==> src/rtl/sram_port_arbiter.sv <==
// sram_port_arbiter
//   Controller for a single-port 2^ADDR_W x DATA_W SRAM shared by two
//   requesters. After reset it optionally zero-fills the whole array. It then
//   arbitrates round-robin between requester 0 and requester 1, one
//   outstanding command at a time: IDLE (accept) -> ACCESS (SRAM cycle) ->
//   RESP (hold response until consumed).
//
// Ports
//   clk, rst                  clock, synchronous active-high reset
//   reqN_valid/ready          command handshake for requester N (0, 1)
//   reqN_we/addr/wdata        command: write flag, word address, write data
//   rspN_valid/ready/data     response handshake; data is 0 for write acks
//   mem_cs/we/addr/wdata      SRAM control and write data (registered)
//   mem_rdata                 SRAM read data, combinational from mem_addr
//   busy                      high while the power-up clear runs
module sram_port_arbiter #(
    parameter int ADDR_W         = 7,
    parameter int DATA_W         = 32,
    parameter bit CLEAR_ON_RESET = 1'b1
) (
    input  logic              clk,
    input  logic              rst,
    input  logic              req0_valid,
    output logic              req0_ready,
    input  logic              req0_we,
    input  logic [ADDR_W-1:0] req0_addr,
    input  logic [DATA_W-1:0] req0_wdata,
    output logic              rsp0_valid,
    output logic [DATA_W-1:0] rsp0_data,
    input  logic              rsp0_ready,
    input  logic              req1_valid,
    output logic              req1_ready,
    input  logic              req1_we,
    input  logic [ADDR_W-1:0] req1_addr,
    input  logic [DATA_W-1:0] req1_wdata,
    output logic              rsp1_valid,
    output logic [DATA_W-1:0] rsp1_data,
    input  logic              rsp1_ready,
    output logic              mem_cs,
    output logic              mem_we,
    output logic [ADDR_W-1:0] mem_addr,
    output logic [DATA_W-1:0] mem_wdata,
    input  logic [DATA_W-1:0] mem_rdata,
    output logic              busy
);

    typedef enum logic [1:0] {INIT, IDLE, ACCESS, RESP} state_t;

    state_t            state;
    logic [ADDR_W:0]   clr_cnt;   // extra MSB flags "all addresses written"
    logic              ptr;       // requester that wins a tie
    logic              owner;     // requester of the in-flight command
    logic              grant;     // requester selected this cycle
    logic              any_req;
    logic              rsp_take;

    // Grant: a lone requester wins; on a tie the priority pointer decides.
    always_comb begin
        any_req = req0_valid | req1_valid;
        grant   = 1'b0;
        if (req0_valid && req1_valid) begin
            grant = ptr;
        end else if (req1_valid) begin
            grant = 1'b1;
        end
        req0_ready = (state == IDLE) && !rst && req0_valid && !grant;
        req1_ready = (state == IDLE) && !rst && req1_valid && grant;
        rsp_take   = owner ? rsp1_ready : rsp0_ready;
    end

    // The registered mem_we/mem_addr/mem_wdata double as the command
    // register: they are loaded on the accept edge and drive the SRAM
    // directly during ACCESS.
    always_ff @(posedge clk) begin
        if (rst) begin
            state      <= CLEAR_ON_RESET ? INIT : IDLE;
            busy       <= CLEAR_ON_RESET;
            clr_cnt    <= '0;
            ptr        <= 1'b0;
            owner      <= 1'b0;
            mem_cs     <= 1'b0;
            mem_we     <= 1'b0;
            mem_addr   <= '0;
            mem_wdata  <= '0;
            rsp0_valid <= 1'b0;
            rsp0_data  <= '0;
            rsp1_valid <= 1'b0;
            rsp1_data  <= '0;
        end else begin
            case (state)
                INIT: begin
                    if (clr_cnt[ADDR_W]) begin
                        mem_cs <= 1'b0;
                        mem_we <= 1'b0;
                        busy   <= 1'b0;
                        state  <= IDLE;
                    end else begin
                        mem_cs    <= 1'b1;
                        mem_we    <= 1'b1;
                        mem_addr  <= clr_cnt[ADDR_W-1:0];
                        mem_wdata <= '0;
                        clr_cnt   <= clr_cnt + 1'b1;
                    end
                end
                IDLE: begin
                    if (any_req) begin
                        owner     <= grant;
                        ptr       <= ~grant;
                        mem_cs    <= 1'b1;
                        mem_we    <= grant ? req1_we    : req0_we;
                        mem_addr  <= grant ? req1_addr  : req0_addr;
                        mem_wdata <= grant ? req1_wdata : req0_wdata;
                        state     <= ACCESS;
                    end
                end
                ACCESS: begin
                    mem_cs <= 1'b0;
                    mem_we <= 1'b0;
                    if (owner) begin
                        rsp1_valid <= 1'b1;
                        rsp1_data  <= mem_we ? '0 : mem_rdata;
                    end else begin
                        rsp0_valid <= 1'b1;
                        rsp0_data  <= mem_we ? '0 : mem_rdata;
                    end
                    state <= RESP;
                end
                RESP: begin
                    if (rsp_take) begin
                        rsp0_valid <= 1'b0;
                        rsp0_data  <= '0;
                        rsp1_valid <= 1'b0;
                        rsp1_data  <= '0;
                        state      <= IDLE;
                    end
                end
                default: state <= IDLE;
            endcase
        end
    end

endmodule

==> config.mk <==
export PLATFORM = ihp-sg13g2
export DESIGN_NAME = sram_port_arbiter
export DESIGN_NICKNAME = d
export VERILOG_FILES = /design/src/rtl/sram_port_arbiter.sv
export SDC_FILE = /design/constraint.sdc
export NUM_CORES = 1
export LEC_CHECK = 0
export ABC_AREA = 1
export BUFFER_PORTS_ARGS = -buffer_cell sg13g2_buf_2
export CORE_ASPECT_RATIO = 0.75
export CORE_MARGIN = 20
export CORE_UTILIZATION = 34
export DETAILED_ROUTE_END_ITERATION = 10
export PLACE_DENSITY = 0.53
export SETUP_SLACK_MARGIN = 0.15
export SYNTH_ARGS = -nofsm -noshare
export SYNTH_HDL_FRONTEND = slang
export SYNTH_SLANG_ARGS = --single-unit
==> constraint.sdc <==
create_clock -name clk -period 1.7 [get_ports clk]
set_clock_uncertainty 0.1 [all_clocks]
set_input_delay 0.085 -clock clk [delete_from_list [all_inputs] [get_ports clk]]
set_output_delay 0.085 -clock clk [all_outputs]
set_load 0.01 [all_outputs]
==> summary.md, run 1 <==
| Metric | Value |
|---|---|
| Yosys warns | 1 |
| Max-slew violations | 0 |
| Vias | 6863 |
| Grt ovf | 0 |
| Fin area | 18600 um2 |
| Fillers | 2098 |
| Post-DP Area | 15100 um2 |
| Period utilization | 0.854 |
| Failing checks | max-fanout violations |
| ANT nets after route | 0 |
| Post-CTS setup buffer count | 0 |
| Hold Vio Cnt, Final | 0 |
| Die Ht | 205 um |
| # setup viols final | 0 |
| Initial cell density of the core | 0.346 |
| WL final | 33200 um |
| Initial antenna violation count | 0 |
| Top_reg_cell synth | dfrbpq_1 |
| Max VDD drop | 15.5 mV |
| Avg Inst Size Synth | 14.4 um2 |
| Crit path capture type | output pin |
| DRC | 0 |
| Critical Path Slowest Stage Cell | dfrbpq_1 |
| GPL Wtd Cong | 0.561 |
| LEAKAGE | 1.21 uW |
| Num rows | 43 |
| Global route hottest layer | Metal2 |
| CP cell instances | inv_1 > nor2_2 > buf_1 > and4_1 > buf_2 |
| Power consumption | 10300 uW |
| Core area | 35800 um2 |
| GRT Metal3 Usage | 0.132 |
| First-pass DRT Iterations | 4 |
| Ant. Diodes | 0 |
| Die width | 261 um |
| I/O pin total | 228 |
| Max Cap Viol | 0 |
| Well Taps | 0 |
| First-pass GRT wire length | 50400 um |
| DP HPWL | 25500 um |
| Bufs and invs on worst path | 3 |
| Fin nets | 1523 |
| Routed vias/inst | 4.86 |
| Total CTS buffers | 49 |
| Crit path launch type | register |
| RSZ-0062 raised after global routing | yes |
| Critical Path AT | 1270 ps |
| Worst hold slack | 183 ps |
| Port Buf Inserts | 227 |
| CTS tree | built |
| Distinct cells, synth | 27 |
| Max-Slew Margin vs Limit | 0.898 |
| Vias in the first global route | 7438 |
| Iteration-0 DRC Markers | 230 |
| Metal4 Track Usage GR | 0.00221 |
| H-tree levels | 5 |
| Routed WL per cell | 23.5 um |
| Fin worst setup slack | 248 ps |
| Die ar. | 53500 um2 |
| Setup TNS | 0 ps |
| Gr usage total | 0.0821 |
| Slowest stage delay, CP | 270 ps |
| Tmin final | 1450 ps |
| Worst Path Max Fanout | 7 |
| Largest net degree at the start of global routing | 17 |
| Worst slew pin tran | 256 ps |
| Hold crit path type | in2reg |
| Area grow syn2layout | 50.2% |
| Clk pin slew, worst setup/hold paths | 20 ps |
| Skew-Pair Late Insertion Delay | 360 ps |
| Peak Freq | 689 MHz |
| Critical path type | reg2out |
| Ratio of cells with drive above 1 in the final layout | 0.249 |
| Power Density | 552 nW/um2 |
| Area of the mapped netlist | 12400 um2 |
| CTS sink count | 120 |
| Critical Path RT | 1510 ps |
| Status | finished, violations left |
| Sequential area share after synthesis | 0.474 |
| Dpl ws | 291 ps |
| Synth Instances | 864 |
| Clk buf depth | 3 |
| Flop and latch count out of synthesis | 120 |
| Root Buffer | buf_8 |
| Top cell family by delay on the critical path | simple AND/OR/NAND/NOR gates |
| Metal2 Usage GRT | 0.203 |
| Max-fanout violation count | 1 |
==> synth_stat cells, types with 3 or more instances <==
cell type    n  share of area
nor2_1      25          0.015
inv_1       99          0.043
nand2_2     31          0.027
nand3_1    141           0.10
nor3_1       8         0.0059
buf_2       22          0.016
dfrbpq_1   120           0.47
nor2_2       7         0.0061
nand3b_1     8         0.0082
nor2b_1     37          0.027
nand2b_1    47          0.034
buf_4        3         0.0035
a21oi_1     55          0.040
buf_1       18          0.011
nand4_1      9         0.0079
nor2b_2     22          0.023
nand2_1    184           0.11
buf_8       19          0.036
==> logic make-up after synthesis <==
logic type,after synthesis,synth area share
flip-flops,120,0.474
buffers and inverters,165,0.116
AO/OA/AOI/OAI,57,0.0420
AND/OR/NAND/NOR,521,0.367
other,1,0.000585
==> timing repair <==
| action | 4_1_cts | 5_1_grt |
|---|---|---|
| setup endpoints to repair | 0 | 8 |
| resized for setup | 0 | 6 |
| hold endpoints to repair | 108 | 0 |
| hold buffers | 118 | 0 |
==> final cells by class <==
type / count / area [um2] / area share
multi-input cells: 578 / 5080 / 0.273
inverters: 102 / 575 / 0.0309
clock buffers: 49 / 1500 / 0.0807
clock inverters: 8 / 43.5 / 0.00234
tie cells: 120 / 871 / 0.0467
flip-flops and latches: 120 / 5880 / 0.315
repair buffers: 434 / 4680 / 0.251
==> power breakdown <==
group          switching (uW)  internal [uW]  total (uW)
Clock                    1110           2800        3900
Combinational            1030            895        1930
Sequential                139           4320        4460
==> cells in the final DEF (no fill, tap or decap), drive strengths merged <==
master / count
buf: 365
nand2: 215
nand3: 141
dfrbpq: 120
tiehi: 120
dlygate4sd3: 118
inv: 110
nor2b: 59
a21oi: 55
nand2b: 47
nor2: 32
nand4: 9
nor3: 9
nand3b: 8
and4: 1
o21ai: 1
a21o: 1
==> path summary, 6_finish.rpt <==
check	startpoint	endpoint	slack, ps	cells after the start
worst max-delay path	state[0]	req0_ready	250	5
worst min register to register	mem_wdata[10]	mem_wdata[10]	200	2
worst max register to register	state[1]	mem_wdata[10]	270	7
worst min-delay path	rst	mem_wdata[0]	180	3
==> flip-flops by register name (all words and copies together), names as in the netlist, 2 cells and up <==
| register | flops |
|---|---|
| clr_cnt | 8 |
| mem_addr | 7 |
| mem_wdata | 32 |
| rsp0_data | 32 |
| rsp1_data | 32 |
| state | 2 |
==> per-layer routing <==
layer	wire (um)	up-vias
Metal5	0	-
Metal4	701	0
Metal3	14400	95
Metal2	18100	2985
Metal1	-	3783
==> metrics by stage <==
| stage | instances | util |
|---|---|---|
| after detailed placement | 1236 | 0.423 |
| after floorplan | 983 | - |
| after global routing | 1411 | 0.520 |
| after global placement | 1236 | 0.423 |
| after CTS | 1411 | 0.520 |
| final | 1411 | 0.520 |
==> worst register-to-register path, stage by stage, from the launching register on <==
cell and delay, ps:
dfrbpq_1 230, inv_2 70, nand2_2 60, nor2_2 130, buf_4 160, nand3_1 100, dlygate4sd3_1 400, a21oi_1 60
Power figures use the tool's default switching activity.
==> inputs of run 2 (changes only) <==
--- a/config.mk
+++ b/config.mk
@@ -9,9 +9,9 @@
 export BUFFER_PORTS_ARGS = -buffer_cell sg13g2_buf_2
 export CORE_ASPECT_RATIO = 0.75
 export CORE_MARGIN = 20
-export CORE_UTILIZATION = 34
+export CORE_UTILIZATION = 57
 export DETAILED_ROUTE_END_ITERATION = 10
-export PLACE_DENSITY = 0.53
+export PLACE_DENSITY = 0.85
 export SETUP_SLACK_MARGIN = 0.15
 export SYNTH_ARGS = -nofsm -noshare
 export SYNTH_HDL_FRONTEND = slang
==> run 2 against run 1 <==
The flow still finishes with violations (max-fanout violations); worst hold slack improved by 19 ps; clock power increased by 3%; clock-buffer cell count unchanged; critical endpoint is now req1_ready; largest power group unchanged.
==> summary.md, run 2 (same netlist as run 1, synthesis figures left out) <==
| Metric | Value |
|---|---|
| Critical Path RT | 1510 ps (about the same) |
| P_sw | 2620 uW (was 2280 uW) |
| Gr usage total | 0.146 (was 0.0821) |
| Routed WL per cell | 30.5 um (was 23.5 um) |
| Clk pin slew, worst setup/hold paths | 30 ps (was 20 ps) |
| Critical path type | reg2out (unchanged) |
| DP HPWL | 23700 um (was 25500 um) |
| Routed vias/inst | 5.96 (was 4.86) |
| Max VDD drop | 12.5 mV (was 15.5 mV) |
| Grt ovf | 0 (unchanged) |
| Die width | 210 um (was 261 um) |
| CTS sink count | 120 (unchanged) |
| Largest regs | mem_wdata (32), rsp0_data (32), rsp1_data (32) (unchanged) |
| Core area | 21200 um2 (was 35800 um2) |
| Max-Slew Margin vs Limit | 0.871 (was 0.898) |
| Clk buf depth | 3 (unchanged) |
| Most frequent cells in the layout | buf_2 (236), nand2_1 (182), nand3_1 (141) (was buf_2 (234), nand2_1 (183), nand3_1 (141)) |
| Commonest non-fill, non-tap cell in the layout | buf_2 (unchanged) |
| Max-fanout violation count | 1 (unchanged) |
| I/O pin total | 228 (unchanged) |
| Worst reg2reg path startpoint | ptr (was state[1]) |
| Die Ht | 168 um (was 205 um) |
| First-pass GRT wire length | 58500 um (was 50400 um) |
| First-pass DRT Iterations | 5 (was 4) |
| Status | finished, violations left (unchanged) |
| Clock power share | 0.377 (was 0.379) |
| Hold Path End | ptr (was mem_wdata[0]) |
| Critical Path AT | 1410 ps (was 1270 ps) |
| Skew-Pair Late Insertion Delay | 370 ps (was 360 ps) |
| Worst hold slack | 202 ps (was 183 ps) |
| GPL Wtd Cong | 0.573 (was 0.561) |
| Ratio of cells with drive above 1 in the final layout | 0.247 (was 0.249) |
| Port Buf Inserts | 227 (unchanged) |
| Worst Min Path Start | rst (unchanged) |
| Tmin final | 1600 ps (was 1450 ps) |
| Setup TNS | 0 ps (unchanged) |
| # setup viols final | 0 (unchanged) |
| Int Pwr | 8040 uW (was 8010 uW) |
| Num rows | 33 (was 43) |
| Period utilization | 0.940 (was 0.854) |
| Crit path launch type | register (unchanged) |
| H-tree levels | 5 (unchanged) |
| Total CTS buffers | 49 (unchanged) |
| Fin nets | 1543 (was 1523) |
| Root Buffer | buf_8 (unchanged) |
| CTS tree | built (unchanged) |
| Max Cap Viol | 0 (unchanged) |
| DRC | 0 (unchanged) |
| Max-slew violations | 0 (unchanged) |
| Worst Path Max Fanout | 7 (unchanged) |
| FF-to-FF setup slack | 110 ps (was 270 ps) |
| Worst slew pin tran | 323 ps (was 256 ps) |
| ANT nets after route | 0 (unchanged) |
| Well Taps | 0 (unchanged) |
| Initial antenna violation count | 0 (unchanged) |
| Hold crit path type | in2reg (unchanged) |
| Die ar. | 35300 um2 (was 53500 um2) |
| Vias | 8528 (was 6863) |
| Largest net degree at the start of global routing | 17 (unchanged) |
| Cells after DPL | 1237 (was 1236) |
| Area grow syn2layout | 51.3% (was 50.2%) |
| WL final | 43600 um (was 33200 um) |
| Iteration-0 DRC Markers | 810 (was 230) |
| Ant. Diodes | 0 (unchanged) |
| Peak Freq | 626 MHz (was 689 MHz) |
| FF-to-FF path depth | 9 (was 7) |
| LEAKAGE | 0.351 uW (was 1.21 uW) |
| Power Density | 568 nW/um2 (was 552 nW/um2) |
| Crit path capture type | output pin (unchanged) |
| Combinational power share | 0.203 (was 0.187) |
| Sequential group share of total power | 0.420 (was 0.433) |
| R2R Path End | mem_wdata[0] (was mem_wdata[10]) |
| Failing checks | max-fanout violations (unchanged) |
| Sw Share | 0.246 (was 0.221) |
| Hold Path Depth | 3 (unchanged) |
| Vias in the first global route | 7776 (was 7438) |
| RSZ-0062 raised after global routing | yes (unchanged) |
| Hold Vio Cnt, Final | 0 (unchanged) |
| Initial cell density of the core | 0.585 (was 0.346) |
| Final non-filler cell total | 1431 (was 1411) |
-- run 2: worst max-delay path by stage --
stage / slack (ps) / from / endpoint
floorplan: 590 / state[0] / rsp0_data[29]
global placement: 360 / state[1] / mem_wdata[24]
detailed placement: 280 / state[0] / rsp0_data[11]
CTS: 170 / ptr / mem_addr[2]
global route: 40 / state[0] / req1_ready
finish: 100 / state[0] / req1_ready
-- run 2: cell type report --
type | count | area (um2)
Clock inverter | 8 | 43.5
Clock buffer | 49 | 1500
Tie cell | 120 | 871
Multi-Input combinational cell | 578 | 5080
Fill cell | 636 | 2430
Sequential cell | 120 | 5880
Timing Repair Buffer | 454 | 4810
Inverter | 102 | 575
-- run 2: timing repair --
action / in CTS / in global routing
hold buffers: 118 / 0
gates resized for setup: 0 / 8
endpoints found under the hold margin: 115 / 0
endpoints found under the setup margin: 0 / 36
setup buffers: 0 / 19
-- run 2: power groups by stage --
stage / combinational [uW] / clock [uW] / sequential [uW]
2_1_floorplan: 1190 / 0 / 4520
3_3_place_gp: 1690 / 0 / 4470
3_5_place_dp: 1730 / 0 / 4480
4_1_cts: 1940 / 3920 / 4460
5_1_grt: 2330 / 4160 / 4500
6_report: 2160 / 4020 / 4480
-- run 2: worst max-delay path, cell delays in order, from the launching register on --
cell and delay, ps:
dfrbpq_1 290, nand2_2 130, buf_1 120, nor2_1 130
inv_1 120, nor2_1 120, buf_2 130
-- run 2: stage by stage --
step,worst slack (ps),power (uW),cell area (um2),util
2_1_floorplan,594,5710,13300,-
3_3_place_gp,357,6160,15100,0.714
3_5_place_dp,276,6220,15100,0.714
4_1_cts,169,10300,18600,0.878
5_1_grt,36.9,11000,18800,0.885
6_report,103,10700,18800,0.885
-- run 2: per-layer routing --
layer	GRT usage	wire [um]	vias to the layer above
Metal1	-	-	3825
Metal2	0.397	21200	3978
Metal3	0.195	16000	715
Metal4	0.0175	6350	10
Metal5	0	19	-
